===== config.mk =====
export PLATFORM = ihp-sg13g2
export DESIGN_NAME = mode_sequencer_flat
export DESIGN_NICKNAME = d
export VERILOG_FILES = /design/src/rtl/watch_pkg.sv /design/src/rtl/mode_sequencer_if.sv /design/src/rtl/press_classifier.sv /design/src/rtl/mode_sequencer.sv /design/src/flat_wrapper.sv
export SDC_FILE = /design/constraint.sdc
export NUM_CORES = 1
export LEC_CHECK = 0
export ABC_AREA = 1
export BUFFER_PORTS_ARGS = -buffer_cell sg13g2_buf_4
export CORE_MARGIN = 30
export CORE_UTILIZATION = 55
export DETAILED_ROUTE_END_ITERATION = 7
export PLACE_DENSITY = 0.92
export SLEW_MARGIN = 10
export SYNTH_ARGS = -nofsm -noshare
export SYNTH_HDL_FRONTEND = slang
export SYNTH_HIERARCHICAL = 1
export SYNTH_SLANG_ARGS = --single-unit

===== constraint.sdc =====
create_clock -name clk -period 4.8 [get_ports clk]
set_clock_uncertainty 0.2 [all_clocks]
set_input_delay 0.48 -clock clk [delete_from_list [all_inputs] [get_ports clk]]
set_output_delay 0.48 -clock clk [all_outputs]
set_load 0.01 [all_outputs]

===== src/rtl/watch_pkg.sv =====
// Shared definitions for the sport-watch controller: mode index constants,
// the default display field width and the action-button press FSM encoding.
package watch_pkg;

  localparam int FIELD_W_DEF    = 7;

  localparam int MODE_CLOCK     = 0;
  localparam int MODE_SETUP     = 1;
  localparam int MODE_ALARM     = 2;
  localparam int MODE_COUNTDOWN = 3;
  localparam int MODE_COUNTUP   = 4;

  typedef enum logic [1:0] {
    PRESS_IDLE      = 2'd0,
    PRESS_HELD      = 2'd1,
    PRESS_LONG_DONE = 2'd2,
    PRESS_ABORT     = 2'd3
  } press_state_e;

endpackage


===== src/rtl/mode_sequencer_if.sv =====
// Button, per-mode field and display/mode-status bundle of mode_sequencer.
// master drives buttons and fields; slave is the sequencer itself.
interface mode_sequencer_if #(
  parameter int NUM_MODES = 5,
  parameter int FIELD_W   = watch_pkg::FIELD_W_DEF
) ();

  localparam int MODE_W = (NUM_MODES > 1) ? $clog2(NUM_MODES) : 1;

  logic                           btn_mode;
  logic                           btn_action;
  logic [NUM_MODES*4*FIELD_W-1:0] fields_in;
  logic [MODE_W-1:0]              mode_idx;
  logic [NUM_MODES-1:0]           mode_onehot;
  logic [NUM_MODES-1:0]           run;
  logic [NUM_MODES-1:0]           clr_pulse;
  logic [FIELD_W-1:0]             disp_ll;
  logic [FIELD_W-1:0]             disp_lr;
  logic [FIELD_W-1:0]             disp_rl;
  logic [FIELD_W-1:0]             disp_rr;

  modport master (
    output btn_mode, btn_action, fields_in,
    input  mode_idx, mode_onehot, run, clr_pulse,
    input  disp_ll, disp_lr, disp_rl, disp_rr
  );

  modport slave (
    input  btn_mode, btn_action, fields_in,
    output mode_idx, mode_onehot, run, clr_pulse,
    output disp_ll, disp_lr, disp_rl, disp_rr
  );

endinterface


===== src/rtl/press_classifier.sv =====
// Classifies a held action button into short and long presses.
// Events are decoded from the registered state so the caller acts on them at the same edge.
module press_classifier
  import watch_pkg::*;
#(
  parameter int SHORT_MIN_CYCLES = 100,
  parameter int LONG_CYCLES      = 250000000,
  parameter int CNT_W            = 28
) (
  input  logic clk,
  input  logic reset,
  input  logic btn,
  input  logic abort,
  output logic short_evt,
  output logic long_evt
);

  localparam logic [CNT_W-1:0] SHORT_MIN = CNT_W'(SHORT_MIN_CYCLES);
  localparam logic [CNT_W-1:0] LONG_AT   = CNT_W'(LONG_CYCLES);

  press_state_e     state_q;
  logic [CNT_W-1:0] cnt_q;
  logic [CNT_W-1:0] cnt_inc;
  logic             rel_seen_q;

  assign cnt_inc   = (&cnt_q) ? cnt_q : cnt_q + 1'b1;
  assign short_evt = (state_q == PRESS_HELD) && !btn && (cnt_q >= SHORT_MIN);
  assign long_evt  = (state_q == PRESS_HELD) && btn && (cnt_inc == LONG_AT);

  // rel_seen_q clears on reset, so a button held through reset must be released before it counts
  always_ff @(posedge clk) begin
    if (!reset) begin
      state_q    <= PRESS_IDLE;
      cnt_q      <= '0;
      rel_seen_q <= 1'b0;
    end else begin
      rel_seen_q <= ~btn;
      case (state_q)
        PRESS_IDLE: begin
          if (btn && rel_seen_q) begin
            state_q <= PRESS_HELD;
            cnt_q   <= CNT_W'(1);
          end
        end
        PRESS_HELD: begin
          if (!btn) begin
            state_q <= PRESS_IDLE;
            cnt_q   <= '0;
          end else begin
            cnt_q <= cnt_inc;
            if (long_evt)   state_q <= PRESS_LONG_DONE;
            else if (abort) state_q <= PRESS_ABORT;
          end
        end
        PRESS_LONG_DONE: begin
          if (!btn) begin
            state_q <= PRESS_IDLE;
            cnt_q   <= '0;
          end else if (abort) begin
            state_q <= PRESS_ABORT;
          end
        end
        default: begin
          if (!btn) begin
            state_q <= PRESS_IDLE;
            cnt_q   <= '0;
          end
        end
      endcase
    end
  end

endmodule


===== src/rtl/mode_sequencer.sv =====
// Sport-watch mode/button controller: mode cycling, per-mode run flags, clear pulses, display mux.
// Optional MODE_AUTORETURN_EN: return to the clock mode after IDLE_CYCLES without button activity.
module mode_sequencer
  import watch_pkg::*;
#(
  parameter int              NUM_MODES        = 5,
  parameter int              FIELD_W          = FIELD_W_DEF,
  parameter int              SHORT_MIN_CYCLES = 100,
  parameter int              LONG_CYCLES      = 250000000,
  parameter int              CNT_W            = 28,
  parameter longint unsigned IDLE_CYCLES      = 64'd3000000000
) (
  input logic             clk,
  input logic             reset,
  mode_sequencer_if.slave bus
);

  localparam int                   MODE_W    = (NUM_MODES > 1) ? $clog2(NUM_MODES) : 1;
  localparam int                   SLOT_W    = 4 * FIELD_W;
  localparam logic [MODE_W-1:0]    LAST_MODE = MODE_W'(NUM_MODES - 1);
  localparam logic [MODE_W-1:0]    HOME_MODE = MODE_W'(MODE_CLOCK);
  localparam logic [NUM_MODES-1:0] ONE       = NUM_MODES'(1);

  logic                 btn_mode_q;
  logic [MODE_W-1:0]    mode_q, mode_d;
  logic [NUM_MODES-1:0] onehot_q;
  logic [NUM_MODES-1:0] run_q, run_d;
  logic [NUM_MODES-1:0] clr_q, clr_d;
  logic [FIELD_W-1:0]   ll_q, lr_q, rl_q, rr_q;
  logic [SLOT_W-1:0]    slot;
  logic                 mode_edge;
  logic                 short_evt;
  logic                 long_evt;
  logic                 timeout;

  assign mode_edge = bus.btn_mode & ~btn_mode_q;

  press_classifier #(
    .SHORT_MIN_CYCLES(SHORT_MIN_CYCLES),
    .LONG_CYCLES     (LONG_CYCLES),
    .CNT_W           (CNT_W)
  ) u_press (
    .clk      (clk),
    .reset    (reset),
    .btn      (bus.btn_action),
    .abort    (mode_edge),
    .short_evt(short_evt),
    .long_evt (long_evt)
  );

`ifdef MODE_AUTORETURN_EN
  localparam int                IDLE_W  = $clog2(IDLE_CYCLES + 64'd1);
  localparam logic [IDLE_W-1:0] IDLE_AT = IDLE_W'(IDLE_CYCLES);

  logic [IDLE_W-1:0] idle_q, idle_d;

  // Saturates in the clock mode so it never wraps while nothing needs to happen
  always_comb begin
    idle_d  = idle_q;
    timeout = 1'b0;
    if (bus.btn_mode || bus.btn_action) idle_d = '0;
    else if (idle_q != IDLE_AT)         idle_d = idle_q + 1'b1;
    if ((idle_d == IDLE_AT) && (mode_q != HOME_MODE)) begin
      timeout = 1'b1;
      idle_d  = '0;
    end
  end

  always_ff @(posedge clk) begin
    if (!reset) idle_q <= '0;
    else        idle_q <= idle_d;
  end
`else
  logic unused_idle;
  assign unused_idle = ^IDLE_CYCLES;
  assign timeout     = 1'b0;
`endif

  // Press events act on the mode in force this cycle, before any advance takes effect
  always_comb begin
    mode_d = mode_q;
    if (mode_edge) mode_d = (mode_q == LAST_MODE) ? '0 : mode_q + 1'b1;
    if (timeout)   mode_d = HOME_MODE;
    run_d = run_q;
    clr_d = '0;
    if (short_evt) run_d[mode_q] = ~run_q[mode_q];
    if (long_evt) begin
      run_d[mode_q] = 1'b0;
      clr_d[mode_q] = 1'b1;
    end
  end

  always_comb begin
    slot = '0;
    for (int m = 0; m < NUM_MODES; m++) begin
      if (mode_d == MODE_W'(m)) slot = bus.fields_in[m*SLOT_W +: SLOT_W];
    end
  end

  always_ff @(posedge clk) begin
    if (!reset) begin
      btn_mode_q <= 1'b0;
      mode_q     <= HOME_MODE;
      onehot_q   <= ONE;
      run_q      <= '0;
      clr_q      <= '0;
      ll_q       <= '0;
      lr_q       <= '0;
      rl_q       <= '0;
      rr_q       <= '0;
    end else begin
      btn_mode_q <= bus.btn_mode;
      mode_q     <= mode_d;
      onehot_q   <= ONE << mode_d;
      run_q      <= run_d;
      clr_q      <= clr_d;
      ll_q       <= slot[4*FIELD_W-1 -: FIELD_W];
      lr_q       <= slot[3*FIELD_W-1 -: FIELD_W];
      rl_q       <= slot[2*FIELD_W-1 -: FIELD_W];
      rr_q       <= slot[FIELD_W-1:0];
    end
  end

  assign bus.mode_idx    = mode_q;
  assign bus.mode_onehot = onehot_q;
  assign bus.run         = run_q;
  assign bus.clr_pulse   = clr_q;
  assign bus.disp_ll     = ll_q;
  assign bus.disp_lr     = lr_q;
  assign bus.disp_rl     = rl_q;
  assign bus.disp_rr     = rr_q;

endmodule

===== src/flat_wrapper.sv =====
// flat-port wrapper written by rule: the top's interface ports become plain ports
module mode_sequencer_flat import watch_pkg::*;
#(
  parameter int              NUM_MODES        = 5,
  parameter int              FIELD_W          = FIELD_W_DEF,
  parameter int              SHORT_MIN_CYCLES = 100,
  parameter int              LONG_CYCLES      = 250000000,
  parameter int              CNT_W            = 28,
  parameter longint unsigned IDLE_CYCLES      = 64'd3000000000
)
  (clk, reset, bus_btn_mode, bus_btn_action, bus_fields_in, bus_mode_idx, bus_mode_onehot, bus_run, bus_clr_pulse, bus_disp_ll, bus_disp_lr, bus_disp_rl, bus_disp_rr);
  mode_sequencer_if #(.NUM_MODES(NUM_MODES), .FIELD_W(FIELD_W)) bus_i ();
  input logic clk;
  input logic reset;
  input wire logic [$bits(bus_i.btn_mode)-1:0] bus_btn_mode;
  input wire logic [$bits(bus_i.btn_action)-1:0] bus_btn_action;
  input wire logic [$bits(bus_i.fields_in)-1:0] bus_fields_in;
  output wire logic [$bits(bus_i.mode_idx)-1:0] bus_mode_idx;
  output wire logic [$bits(bus_i.mode_onehot)-1:0] bus_mode_onehot;
  output wire logic [$bits(bus_i.run)-1:0] bus_run;
  output wire logic [$bits(bus_i.clr_pulse)-1:0] bus_clr_pulse;
  output wire logic [$bits(bus_i.disp_ll)-1:0] bus_disp_ll;
  output wire logic [$bits(bus_i.disp_lr)-1:0] bus_disp_lr;
  output wire logic [$bits(bus_i.disp_rl)-1:0] bus_disp_rl;
  output wire logic [$bits(bus_i.disp_rr)-1:0] bus_disp_rr;
  assign bus_i.btn_mode = bus_btn_mode;
  assign bus_i.btn_action = bus_btn_action;
  assign bus_i.fields_in = bus_fields_in;
  assign bus_mode_idx = bus_i.mode_idx;
  assign bus_mode_onehot = bus_i.mode_onehot;
  assign bus_run = bus_i.run;
  assign bus_clr_pulse = bus_i.clr_pulse;
  assign bus_disp_ll = bus_i.disp_ll;
  assign bus_disp_lr = bus_i.disp_lr;
  assign bus_disp_rl = bus_i.disp_rl;
  assign bus_disp_rr = bus_i.disp_rr;
  mode_sequencer #(.NUM_MODES(NUM_MODES), .FIELD_W(FIELD_W), .SHORT_MIN_CYCLES(SHORT_MIN_CYCLES), .LONG_CYCLES(LONG_CYCLES), .CNT_W(CNT_W), .IDLE_CYCLES(IDLE_CYCLES)) u_core (.clk(clk), .reset(reset), .bus(bus_i));
endmodule

Word level (Yosys, flattened, before mapping)
Index checks and enable logic that the tools add are counted.
{ "word_totals": {"ff_bits": 78, "output_inout_bits": 46, "elab_cells": 74} }
{ "classes": {"add_sub_neg": 2, "magnitude_cmp": 3, "eq_ne": 11, "shifts": 1, "muxes": 26, "bitwise": 6, "n_reduce_logical": 13} }
{ "op_table": {"columns": ["cell", "n"], "rows": [
  ["$mux 28", 9],
  ["$pmux 28 s2", 1],
  ["$add 28x1->28 const B", 1],
  ["$eq 28x28->1 const B", 1],
  ["$ge 28x7->1 const B", 1],
  ["$reduce_and 28->1", 1],
  ["$mux 2", 6],
  ["$mux 5", 2],
  ["$eq 3x2->1 const B", 2],
  ["$eq 3x3->1 const B", 2],
  ["$logic_and 1x1->1", 6],
  ["$mux 3", 2],
  ["$pmux 2 s3", 1],
  ["$reduce_and 2->1", 3],
  ["$and 5x5->5", 1],
  ["$bwmux 5", 1],
  ["$not 5->5", 1],
  ["$shl 1x3->5 const A", 1],
  ["$lt 3x4->1 const B", 1],
  ["$ne 4x1->1 const B", 1],
  ["$add 3x1->3 const B", 1],
  ["$bmux 1 s3", 1],
  ["$demux 1 s3", 1],
  ["$eq 3x1->1 const B", 1],
  ["other kinds (11)", 14]
]} }

Logic depth before layout (Yosys ltp)
Gate-level depths: netlist (run 1).
{ "depth": {"depth_word": 9, "ltp_mapped": 21} }

By module
The synthesis (run 1) kept the hierarchy.
{ "modules_own_cells": {"columns": ["mod", "n_inst", "cells_each", "area_each_um2", "seq_area_each_um2"], "rows": [
  ["mode_sequencer", 1, 443, 5622.8, 2302.5],
  ["press_classifier", 1, 263, 3683.2, 1518.7]
]} }

Worst setup path before layout (run 1)
No wires, ideal clock.
{ "synth_timing": {"kind": "flip-flop to flip-flop", "start": "register u_core.u_press.cnt_q[1]", "end": "register u_core.clr_q[3] (netlist: u_core/bus.clr_pulse[3])", "setup_time_ns": 0.128, "t_arrival_ns": 2.157, "slack_ns": 2.315, "path_stages_with_launch": 19, "path_buffers": 0, "cell_sequence": "dfrbpq_1 > nand2_2 > nor3_2 > nand4_1 > nor3_2 > nand4_1 > nor3_2 > nand4_1 > nor3_2 > nand3_1 > nor3_2 > nand3_1 > a21oi_2 > nand2_2 > nor2_2 > nand2_2 > inv_1 > nand2_1 > nor2_1"} }
{ "synth_between": {"elab_chain_len": 5} }
{ "synth_lines": {"columns": ["element", "line_no", "rtl"], "rows": [
  ["start: declaration", "press_classifier.sv:22", "logic [CNT_W-1:0] cnt_q;"],
  ["start signal: assignment", "press_classifier.sv:50", "cnt_q <= cnt_inc;"],
  ["$add 28x1->28 / $reduce_and 28->1 (equally long branches)", "press_classifier.sv:26", "assign cnt_inc = (&cnt_q) ? cnt_q : cnt_q + 1'b1;"],
  ["$mux 28 *", "press_classifier.sv:26", null],
  ["$eq 28x28->1 *", "press_classifier.sv:28", "assign long_evt = (state_q == PRESS_HELD) && btn && (cnt_inc == LONG_AT);"],
  ["$logic_and 1x1->1 *", "press_classifier.sv:28", null],
  ["named net u_core.long_evt", "mode_sequencer.sv:33", "logic long_evt;"],
  ["$reduce_and 2->1 (no source line) *", null, null],
  ["end signal: assignment", "mode_sequencer.sv:116", "clr_q <= clr_d;"],
  ["end: declaration", "mode_sequencer.sv:28", "logic [NUM_MODES-1:0] clr_q, clr_d;"]
]} }
The timed path passes the listed nets; every way through them passes the cells marked *.
A chain may end at the register's enable or synchronous reset.

Final worst setup path (run 1)
{ "layout_timing": {"start": "register u_core.u_press.cnt_q[1]", "end": "register u_core.u_press.cnt_q[0]"} }
{ "layout_between": {"elab_chain_len": 4} }
{ "layout_lines": {"columns": ["element", "line_no", "rtl"], "rows": [
  ["$reduce_and 28->1", "press_classifier.sv:26", null],
  ["$mux 28", "press_classifier.sv:26", null],
  ["$mux 28", "press_classifier.sv:46", "if (!btn) begin"],
  ["$pmux 28 s2", "press_classifier.sv:38", "case (state_q)"]
]} }
No other way between the ends.

==> summary.md, run 1 <==
| Metric | Value |
|---|---|
| Final Hold Viols | 0 |
| TritonCTS clock tree | built |
| GR Overflow Total | 0 |
| Clock transition at path regs | 0.03 ns |
| Area contributors post-synth | dfrbpq_1 41%, nand3_1 9.6%, nand2_1 9.2% |
| Synth cell count leaders | 118 x nand2_1, 110 x nor2_1, 98 x nand3_1 |
| Post-CTS Resized | 0 |
| Min-delay worst type | input port to flip-flop |
| Max Fanout on Critical Path | 7 |
| Buf/Inv on CP | 3 |
| Syn. warnings | 5 |
| Number of remaining DRC errors | 0 |
| Die area | 36100 sq um |
| Clock latency on the worst-skew pair | between 0.3 and 0.4 ns |
| I/O Pins | 190 |
| Worst path max stage delay | between 0.2 and 0.25 ns |
| P&R area growth vs syn | 39.2% |
| Num tapcells | 0 |
| PortBufs | approximately 190 |
| Reg-to-Reg Start | u_core/u_press/cnt_q[1] |
| First drt pass iteration count | 4 |
| Max-fanout violation count | 1 |
| Avg Inst Size Synth | 13.2 sq um |
| Ant diodes | 0 |
| Sum Neg Setup Slack | 0 ns |
| Worst Hold Depth | 2 |
| Vias in the first global route | approximately 5500 |
| Most frequent cell after synthesis | nand2_1 |
| Via/cell ratio | 5.22 |
| CTS max path bufs | 2 |
| Final worst slack | 1.73 ns |
| Fillers | between 700 and 800 |
| Max_cap viols | 0 |
| Post-Syn Area | 9310 sq um |
| CP Launch Type | flip-flop |
| Tcrit/Tclk final | 63.9% |
| Routed Antenna Nets | 0 |
| Slowest CP cell | nand4_1 |
| Final WL | 25400 um |
| Core box area | 16700 sq um |
| Post-synth top area share | 41.1% |
| Initial antenna violation count | 0 |
| Failing checks | fanout limit |
| Largest net degree at the start of global routing | 17 |
| Hold wc startpoint | bus_btn_action |
| Reg-to-reg slack, setup | 1.73 ns |
| Post-CTS Hold Buffers | 0 |
| Vias | 5266 |
| Share of cells above drive strength 1 | 23.6% |
| Pleak | 328 nW |
| Drt first-iter violations | 357 |
| Cell variety after synth | 31 |
| Hpwl dp | 21900 um |
| Slew Viols, Final | 0 |
| Root Driver | buf_4 |
| Sequential-to-total area share from yosys stat | approximately two fifths |
| Post-Place Setup Slack | 1.79 ns |
| Cells after synthesis | about 710 |
| FMAX | 326 MHz |
| Hold Crit Endpoint | u_core/u_press/rel_seen_q |
| RSZ-0062 raised after global routing | no |
| Tot GR Track Use | 9.53% |
| FP Rows | 34 |
| Num Clock Sinks | 78 |
| Setup Buffers After CTS | 0 |
| Area leader, netlist | dfrbpq_1 |
| # H-tree levels | 4 |
| CP Cell Sequence | nand2_2, nor3_2, nand4_1, nor3_2, nand4_1, nor3_2, nand4_1, nor3_2, nand4_1, nor3_2, nand4_1, buf_1, inv_4, buf_1, o21ai_1, a221oi_1 |
| GP Congestion | 0.651 |
| Run status | finished, violations left |
| Worst IR drop on VDD | ~1.5 mV |
| Die Height | 190 um |
| Worst Path Arrival | 3.05 ns |
| Top_reg_cell synth | dfrbpq_1 |
| Slew HR | between 80% and 90% |
| Nets@finish | 1152 |
| Setup CP Type | flip-flop to flip-flop |
| R2r endpoint | u_core/u_press/cnt_q[0] |
| Width of the die | about 190 um |
| P per Cell Area | 125 nW/um^2 |
| First-pass GRT wire length | 38300 um |
| Worst-Margin Slew | 0.274 ns |
| Synth Register Bits | 78 |
| Num CTS Buffers | 17 |
| CP Capture Type | flip-flop |
| Area occupied by registers | 3820 sq um |
| Reg2Reg Depth | 16 |
| Worst path top cell family by delay | simple AND/OR/NAND/NOR gates |
| Multi-input logic area | 4740 sq um |
| Final-report setup violation count | 0 |
| Initial Utilization | 55.9% |
| Drt wl/cell | 25.2 um |
| Post-layout min period | 3.07 ns |
| Worst endpoint required time | 4.78 ns |
## per-layer routing
| layer | routed length, um | track usage (%) | vias to the layer above |
|---|---|---|---|
| Metal1 | - | - | 2884 |
| Metal2 | 12000 | 21.2 | 2248 |
| Metal3 | 12800 | 17.2 | 131 |
| Metal4 | 497 | 0 | 3 |
| Metal5 | 23 | 0 | - |
## metrics by stage
stage / cells / instance area (sq um) / util (%) / hold WS (ns) / total power [mW]
floorplan: 782 / 9860 / - / 0.0906 / 1.07
global placement: 989 / 12600 / 75.4 / 0.112 / 1.19
finish: 1008 / 13000 / 77.8 / 0.0894 / 1.61
detailed placement: 989 / 12600 / 75.4 / 0.117 / 1.20
global route: 1008 / 13000 / 77.8 / 0.0574 / 1.67
CTS: 1008 / 13000 / 77.8 / 0.0708 / 1.62
## sequential cells by signal, summed over array words and instances (netlist names)
name and count:
u_core/u_press/cnt_q 28, u_core/bus.clr_pulse 5, u_core/bus.mode_onehot 5, u_core/bus.disp_rl 7, u_core/bus.mode_idx 3, u_core/bus.disp_ll 7
u_core/bus.disp_lr 7, u_core/btn_mode_q 1, u_core/u_press/state_q 2, u_core/bus.disp_rr 7, u_core/bus.run 5, u_core/u_press/rel_seen_q 1
## final cells by class
class	instances	share of cell area, %
Clock inverter	2	0.0840
Inverter	50	2.23
Timing Repair Buffer	244	24.3
Tie cell	78	4.37
Sequential cell	78	29.5
Multi-Input combinational cell	539	36.6
Clock buffer	17	3.02
## logic make-up (layout without fill, tap and decap cells)
| kind of cell | count (synthesis) | in the layout | synth area share (%) |
|---|---|---|---|
| other | 2 | 78 | 0.156 |
| DFF | 78 | 78 | 41.1 |
| buffers and inverters | 87 | 313 | 7.88 |
| xor gates and xnor gates | 16 | 16 | 2.50 |
| AOI/OAI and AO/OA | 74 | 74 | 7.66 |
| and+or+nand+nor | 449 | 449 | 40.7 |
## report_power, final
part	total [mW]	switching, mW	internal [mW]
sequential	0.929	0.00875	0.920
combinational	0.264	0.129	0.135
clock	0.421	0.169	0.252
## how the worst max path moves through the flow
stage,from,to,cells past startpoint
after CTS,u_core/u_press/cnt_q[1],u_core/u_press/cnt_q[0],16
after global routing,u_core/u_press/cnt_q[1],u_core/u_press/cnt_q[0],16
after global placement,u_core/u_press/cnt_q[1],u_core/u_press/cnt_q[0],16
after floorplan,u_core/u_press/cnt_q[1],u_core/bus.clr_pulse[3],18
after detailed placement,u_core/u_press/cnt_q[1],u_core/u_press/cnt_q[0],16
final,u_core/u_press/cnt_q[1],u_core/u_press/cnt_q[0],16
## worst reg2reg max path, stage delays in order (launching register included)
cell      delay [ns]
dfrbpq_1        0.23
nand2_2         0.09
nor3_2          0.11
nand4_1         0.17
nor3_2          0.13
nand4_1         0.22
nor3_2          0.13
nand4_1         0.24
nor3_2          0.19
nand4_1         0.18
nor3_2          0.15
nand4_1         0.22
buf_1           0.20
inv_4           0.06
buf_1           0.16
o21ai_1         0.09
a221oi_1        0.14
## layout by cell type, fill, tap and decap left out
master	netlist	layout
xor2_1	3	3
buf_1	13	55
a21oi_2	2	2
nand2b_1	1	1
nor4_1	8	8
buf_8	8	16
nor2_2	6	6
nor2_1	110	110
buf_4	3	190
a221oi_1	1	1
o21ai_1	26	26
xnor2_1	13	13
tiehi	2	78
dfrbpq_1	78	78
and4_1	1	1
and2_1	5	5
nor2b_1	68	68
inv_2	3	3
inv_1	45	47
nand4_1	12	12
nand3_1	98	98
nand2_2	10	10
a21o_1	6	6
nor3_1	3	3
nand2_1	118	118
nor2b_2	1	1
a21oi_1	37	37
a22oi_1	2	2
inv_4	2	2
nor3_2	8	8
No activity file was read; power rests on OpenSTA's default activity.
==> run 2: changes to the inputs <==
CORE_UTILIZATION = 48   (was 55)
PLACE_DENSITY = 0.85   (was 0.92)
clock period = 2.75 ns   (was 4.8 ns; I/O delays follow)
==> run 2 against run 1 <==
  * The run ends with fanout limit, setup timing unresolved
  * Sequential share of layout area down 1.6 points
  * Power rose by 110%
  * Cell area up 6.0%
  * First-iteration DRC count is 12% lower
  * Largest power group unchanged
  * Critical endpoint is now u_core/bus.run[2]
  * Flip-flop and latch count unchanged
  * Clock-buffer cell count unchanged
  * Register-to-register slack got worse by 1.8 ns
  * Cell count up 3.8%
  * Via count increased by 4.7%
==> summary.md, run 2 (synthesis gave the netlist of run 1 again) <==
| Metric | Value |
|---|---|
| GP Congestion | 0.632 (-2.9%) |
| Pleak | 438 nW (+34%) |
| Post-layout min period | 2.80 ns (-0.268 ns) |
| Num CTS Buffers | 17 (unchanged) |
| Routed Antenna Nets | 0 (unchanged) |
| Final worst slack | -0.0505 ns (-1.78 ns) |
| Share of cells above drive strength 1 | 25.0% (+1.4 points) |
| FP Rows | 36 (+5.9%) |
| Metal4 wire len | 880 um (+77%) |
| RSZ-0062 raised after global routing | yes |
| Tot GR Track Use | 8.97% (-0.55 points) |
| Clock transition at path regs | 0.03 ns (about the same) |
| Drt first-iter violations | 314 (-12%) |
| GR peak layer | Metal2 |
| Dpl cell area | 12600 sq um (+0.58%) |
| Clock latency on the worst-skew pair | 0.29 ns (-0.04 ns) |
| Root Driver | buf_8 |
| First drt pass iteration count | 5 (+1) |
| TritonCTS clock tree | built |
| Dpl cells | 998 (+0.91%) |
| Metal2 Routed Length | 12400 um (+2.6%) |
| CP Capture Type | flip-flop |
| Worst IR drop on VDD | 6.83 mV (+350%) |
| Final std cells w/o fill | 1046 (+3.8%) |
| Commonest non-fill, non-tap cell in the layout | buf_4 |
| Post-Place Setup Slack | -0.115 ns (-1.91 ns) |
| Num tapcells | 0 (unchanged) |
| Slew Viols, Final | 0 (unchanged) |
| CTS max path bufs | 2 (unchanged) |
| Width of the die | 199 um (+4.8%) |
| Reg2Reg Depth | 20 (+4) |
| Largest net degree at the start of global routing | 17 (unchanged) |
| Num Clock Sinks | 78 (unchanged) |
| Fillers | 851 (+13%) |
| GR Overflow Total | 0 (unchanged) |
| GR Metal3 Demand/Resource | 16.5% (-0.76 points) |
| Worst Hold Depth | 5 (+3) |
| Hold wc startpoint | bus_fields_in[0] |
| Max_cap viols | 0 (unchanged) |
| Run status | finished, violations left |
| Drt wl/cell | 25.6 um (+1.9%) |
| I/O Pins | 190 (unchanged) |
| First-pass GRT wire length | 39400 um (+2.8%) |
| Tcrit/Tclk final | 102% (+38 points) |
| Most frequent cells in the layout | 190 x buf_4, 115 x nand2_1, 108 x nor2_1 |
| Reg-to-Reg Start | u_core/u_press/cnt_q[0] |
| Vias in the first global route | 5610 (+1.9%) |
| Slew HR | 81.9% (-7.2 points) |
| Min-delay worst type | input port to flip-flop |
| GRT Metal4 Usage | 0.123% (+0.12 points) |
| P per Cell Area | 243 nW/um^2 (+95%) |
| Hold Crit Endpoint | u_core/bus.disp_rr[0] |
| FMAX | 357 MHz (+9.6%) |
| Max Fanout on Critical Path | 5 (-2) |
| Initial Utilization | 49.3% (-6.6 points) |
| Number of remaining DRC errors | 0 (unchanged) |
| Initial antenna violation count | 0 (unchanged) |
| Worst-Margin Slew | 0.454 ns (+0.180 ns) |
| Failing checks | fanout limit, setup timing |
| Vias | 5515 (+4.7%) |
| PortBufs | 189 (unchanged) |
| # H-tree levels | 4 (unchanged) |
| Hpwl dp | 22100 um (+1.1%) |
| Reg-to-reg slack, setup | -0.05 ns (-1.78 ns) |
| Max FFs per register | 28 (unchanged) |
| Via/cell ratio | 5.27 (+0.92%) |
| Die area | 39700 sq um (+9.9%) |
| P&R area growth vs syn | 47.6% |
| Worst endpoint required time | 2.72 ns (-2.06 ns) |
| Wire length on Metal3 | 13600 um (+6.1%) |
| CP Launch Type | flip-flop |
| Ant diodes | 0 (unchanged) |
| Core box area | 18900 sq um (+13%) |
| Setup CP Type | flip-flop to flip-flop |
| Max-fanout violation count | 1 (unchanged) |
| Final-report setup violation count | 9 (+9) |
| R2r endpoint | u_core/bus.run[2] |
| Die Height | 199 um (+4.8%) |
| Final WL | 26800 um (+5.7%) |
| Layout Utilization | 72.8% (-5.0 points) |
| Final Cell Area | 13700 sq um (+6.0%) |
| Metal2 usage in global routing | 19.6% (-1.7 points) |
| Worst Path Arrival | 2.77 ns (-0.28 ns) |
| Largest reg by FF count | u_core/u_press/cnt_q |
| Final Hold Viols | 0 (unchanged) |
| Nets@finish | 1190 (+3.3%) |
==> run 2: layout make-up <==
type / count / area (sq um) / share of cell area (%)
Clock buffer: 17 / 749 / 5.46
Inverter: 50 / 298 / 2.17
Clock inverter: 2 / 10.9 / 0.0793
Multi-Input combinational cell: 539 / 4790 / 34.9
Sequential cell: 78 / 3830 / 27.9
Timing Repair Buffer: 282 / 3500 / 25.5
Tie cell: 78 / 566 / 4.12
==> run 2: metrics by stage <==
stage                     power [mW]  hold WS (ns)  TNS, ns
after floorplan                 1.87        0.0906        0
after global placement          2.09         0.108        0
after detailed placement        2.10         0.114    -1.85
after CTS                       3.35        0.0384        0
after global routing            3.44        0.0461    -3.92
final                           3.34        0.0526   -0.222
==> run 2: metal layers <==
metal   vias up  part of all wire, %
Metal1     2947                    -
Metal2     2386                   46
Metal3      182                   51
Metal4        0                  3.3
Metal5        -                    0
==> run 2: worst max path at each step <==
stage	slack (ns)	startpoint	to
after global routing	-0.22	u_core/u_press/cnt_q[0]	u_core/bus.run[2]
after detailed placement	-0.11	u_core/u_press/cnt_q[0]	u_core/u_press/cnt_q[12]
after CTS	0.02	u_core/u_press/cnt_q[1]	u_core/bus.clr_pulse[4]
final	-0.05	u_core/u_press/cnt_q[0]	u_core/bus.run[2]
after floorplan	0.26	u_core/u_press/cnt_q[1]	u_core/bus.clr_pulse[3]
after global placement	0.10	u_core/u_press/cnt_q[1]	u_core/bus.clr_pulse[3]
==> run 2: worst max-delay path, stage by stage (launching register included) <==
cell and delay (ns):
dfrbpq_2 0.19, nand2_2 0.07, nor3_2 0.12, nand4_1 0.20, nor3_2 0.15, nand4_1 0.17, nor3_2 0.14, nand4_1 0.14
buf_1 0.11, nor3_2 0.13, nand4_1 0.17, nor3_2 0.12, nand4_1 0.22, buf_2 0.15, nand2_2 0.04, nor2_2 0.04
nand2_2 0.05, inv_2 0.04, inv_1 0.04, nand2_2 0.12, a21oi_2 0.09
==> run 2: power by group <==
part | total, mW | switching (mW) | internal (mW)
clock | 1.24 | 0.372 | 0.871
combinational | 0.469 | 0.229 | 0.240
sequential | 1.62 | 0.0150 | 1.61
==> run 2: repair_timing <==
item | CTS | global route
endpoints found under the setup margin | 25 | 31
gates resized for setup | 0 | 22
setup buffers | 4 | 25
pin swaps | 1 | 13
endpoints found under the hold margin | 3 | 0
hold buffers | 3 | 0
==> run 3: changes to the inputs <==
SKIP_LAST_GASP = 1   (was unset)
==> run 3 against run 2 <==
  * The run still ends with fanout limit, setup timing unresolved
  * Combinational power about the same
  * Register-to-register slack about the same
  * Cell area about the same
  * Power about the same
  * Clock-buffer cell count unchanged
  * Maximum frequency about the same
  * Critical endpoint unchanged
==> summary.md, run 3 (synthesis gave the netlist of run 1 again) <==
| Metric | Value |
|---|---|
| Nets@finish | 1190 (unchanged) |
| CP Capture Type | flip-flop |
| Dpl cell area | 12600 sq um (unchanged) |
| PortBufs | 189 (unchanged) |
| Final WL | 26800 um (about the same) |
| Clock latency on the worst-skew pair | 0.30 ns (about the same) |
| Worst-Margin Slew | 0.454 ns (+0.000000477 ns) |
| Metal2 Routed Length | 12400 um (+0.27%) |
| Via/cell ratio | 5.27 (about the same) |
| Sequential Power Share | 48.7% (about the same) |
| Comb pwr share | 14.1% (about the same) |
| I/O Pins | 190 (unchanged) |
| GRT Metal4 Usage | 0.123% (unchanged) |
| CP Launch Type | flip-flop |
| Num Clock Sinks | 78 (unchanged) |
| Sw frac | 18.5% (+0.026 points) |
| Clock transition at path regs | 0.03 ns (about the same) |
| Final Cell Area | 13700 sq um (about the same) |
| Core box area | 18900 sq um (unchanged) |
| P per Cell Area | 243 nW/um^2 (about the same) |
| Max FFs per register | 28 (unchanged) |
| Initial Utilization | 49.3% (unchanged) |
| Largest reg by FF count | u_core/u_press/cnt_q |
| Post-Place Setup Slack | -0.115 ns (unchanged) |
| Slew Viols, Final | 0 (unchanged) |
| GR Metal3 Demand/Resource | 16.5% (unchanged) |
| Slew HR | 81.9% (unchanged) |
| Pleak | 439 nW (about the same) |
| P_int | 2.72 mW (about the same) |
| Clock power frac | 37.3% (about the same) |
| FP Rows | 36 (unchanged) |
| CP Cell Sequence | nand2_2, nor3_2, nand4_1, nor3_2, nand4_1, nor3_2, nand4_1, buf_1, nor3_2, nand4_1, nor3_2, nand4_1, buf_2, nand2_2, nor2_2, nand2_2, inv_2, inv_1, nand2_2, a21oi_2 |
| Num CTS Buffers | 17 (unchanged) |
| Psw | 0.617 mW (+0.18%) |
| CTS max path bufs | 2 (unchanged) |
| GP Congestion | 0.632 (unchanged) |
| Vias in the first global route | 5610 (unchanged) |
| First-pass GRT wire length | 39400 um (unchanged) |
| P&R area growth vs syn | 47.6% (about the same) |
| GR peak layer | Metal2 |
| Setup CP Type | flip-flop to flip-flop |
| Max-fanout violation count | 1 (unchanged) |
| Power consumption | 3.34 mW (about the same) |
| Reg-to-reg slack, setup | -0.05 ns (about the same) |
| Failing checks | fanout limit, setup timing |
| Slowest CP cell | nand4_1 |
| # H-tree levels | 4 (unchanged) |
| Worst path max stage delay | 0.22 ns (about the same) |
| First drt pass iteration count | 5 (unchanged) |
| Max Fanout on Critical Path | 5 (unchanged) |
| Vias | 5517 (+0.036%) |
| Largest net degree at the start of global routing | 17 (unchanged) |
| RSZ-0062 raised after global routing | yes |
| Die Height | 199 um (unchanged) |
| Fillers | 850 (-0.12%) |
| Worst Hold Depth | 5 (unchanged) |
| Final-report setup violation count | 9 (unchanged) |
| Worst endpoint required time | 2.72 ns (about the same) |
| Run status | finished, violations left |
| Hpwl dp | 22100 um (unchanged) |
| Initial antenna violation count | 0 (unchanged) |
| Min-delay worst type | input port to flip-flop |
| Num tapcells | 0 (unchanged) |
| Share of cells above drive strength 1 | 25.0% (-0.096 points) |
| Sum Neg Setup Slack | -0.224 ns (-0.00173 ns) |
| Final std cells w/o fill | 1046 (unchanged) |
| Ant diodes | 0 (unchanged) |
| Root Driver | buf_8 |
| Max_cap viols | 0 (unchanged) |
| Final worst slack | -0.0514 ns (-0.000844 ns) |
| Tcrit/Tclk final | 102% (about the same) |
| Worst IR drop on VDD | 6.87 mV (+0.54%) |
| Reg2Reg Depth | 20 (unchanged) |
| R2r endpoint | u_core/bus.run[2] |
| Tot GR Track Use | 8.97% (unchanged) |
| Routed Antenna Nets | 0 (unchanged) |
| Drt wl/cell | 25.6 um (about the same) |
| Number of remaining DRC errors | 0 (unchanged) |
| Wire length on Metal3 | 13600 um (about the same) |
| Worst Path Arrival | 2.78 ns (about the same) |
| Post-layout min period | 2.80 ns (+0.000844 ns) |
| Width of the die | 199 um (unchanged) |
| Reg-to-Reg Start | u_core/u_press/cnt_q[0] |
| Final Hold Viols | 0 (unchanged) |
| TritonCTS clock tree | built |
| Hold Crit Endpoint | u_core/bus.disp_rr[0] |
| FMAX | 357 MHz (about the same) |
| Dpl cells | 998 (unchanged) |
| Metal4 wire len | 856 um (-2.7%) |
| Hold wc startpoint | bus_fields_in[0] |
| GR Overflow Total | 0 (unchanged) |
| Die area | 39700 sq um (unchanged) |
| Drt first-iter violations | 314 (unchanged) |
| Metal2 usage in global routing | 19.6% (unchanged) |
| Commonest non-fill, non-tap cell in the layout | buf_4 |
| Most frequent cells in the layout | 190 x buf_4, 115 x nand2_1, 108 x nor2_1 |
-- run 3: cell count changes in the layout (fill, tap and decap cells not counted) --
cell / change
buf_1: +1
buf_2: -1
-- run 3: stage by stage --
step	utilization [%]	hold slack, ns
final	72.8	0.0509
after global routing	72.8	0.0461
after CTS	71.4	0.0384
after detailed placement	66.9	0.114
after global placement	66.9	0.108
after floorplan	-	0.0906
-- run 3: layout make-up --
class / count / area (sq um) / area share [%]
clock inverters: 2 / 10.9 / 0.0793
flip-flops and latches: 78 / 3830 / 27.9
tie cells: 78 / 566 / 4.12
clock buffers: 17 / 749 / 5.46
repair buffers: 282 / 3490 / 25.4
inverters: 50 / 298 / 2.17
multi-input cells: 539 / 4790 / 34.9
-- run 3: how the worst max path moves through the flow --
| stage | slack [ns] | endpoint | startpoint |
|---|---|---|---|
| floorplan | 0.26 | u_core/bus.clr_pulse[3] | u_core/u_press/cnt_q[1] |
| global placement | 0.10 | u_core/bus.clr_pulse[3] | u_core/u_press/cnt_q[1] |
| detailed placement | -0.11 | u_core/u_press/cnt_q[12] | u_core/u_press/cnt_q[0] |
| CTS | 0.02 | u_core/bus.clr_pulse[4] | u_core/u_press/cnt_q[1] |
| global route | -0.22 | u_core/bus.run[2] | u_core/u_press/cnt_q[0] |
| finish | -0.05 | u_core/bus.run[2] | u_core/u_press/cnt_q[0] |
-- run 3: worst max-delay path: cells and delay by family, from the launching register on --
kind | cells | cell delay (ns)
flops | 1 | 0.19
compound gates | 1 | 0.09
buf+inv | 4 | 0.34
simple gates | 15 | 1.88
-- run 3: layer usage --
layer / vias up / part of all wire (%)
Metal5: - / 0
Metal4: 0 / 3.2
Metal1: 2947 / -
Metal2: 2384 / 46
Metal3: 186 / 51
-- run 3: timing repair --
item,in CTS,in global routing
hold buffers,3,0
resized for setup,0,21
gates cloned,0,0
endpoints found under the setup margin,25,31
setup buffers,4,25
hold endpoints to repair,3,0
pin swaps,1,13
-- run 3: power groups by stage --
stage / Combinational (mW) / Sequential, mW / Clock [mW]
3_5_place_dp: 0.460 / 1.64 / 0
5_1_grt: 0.516 / 1.63 / 1.30
6_report: 0.469 / 1.62 / 1.24
2_1_floorplan: 0.220 / 1.65 / 0
3_3_place_gp: 0.457 / 1.64 / 0
4_1_cts: 0.464 / 1.63 / 1.26
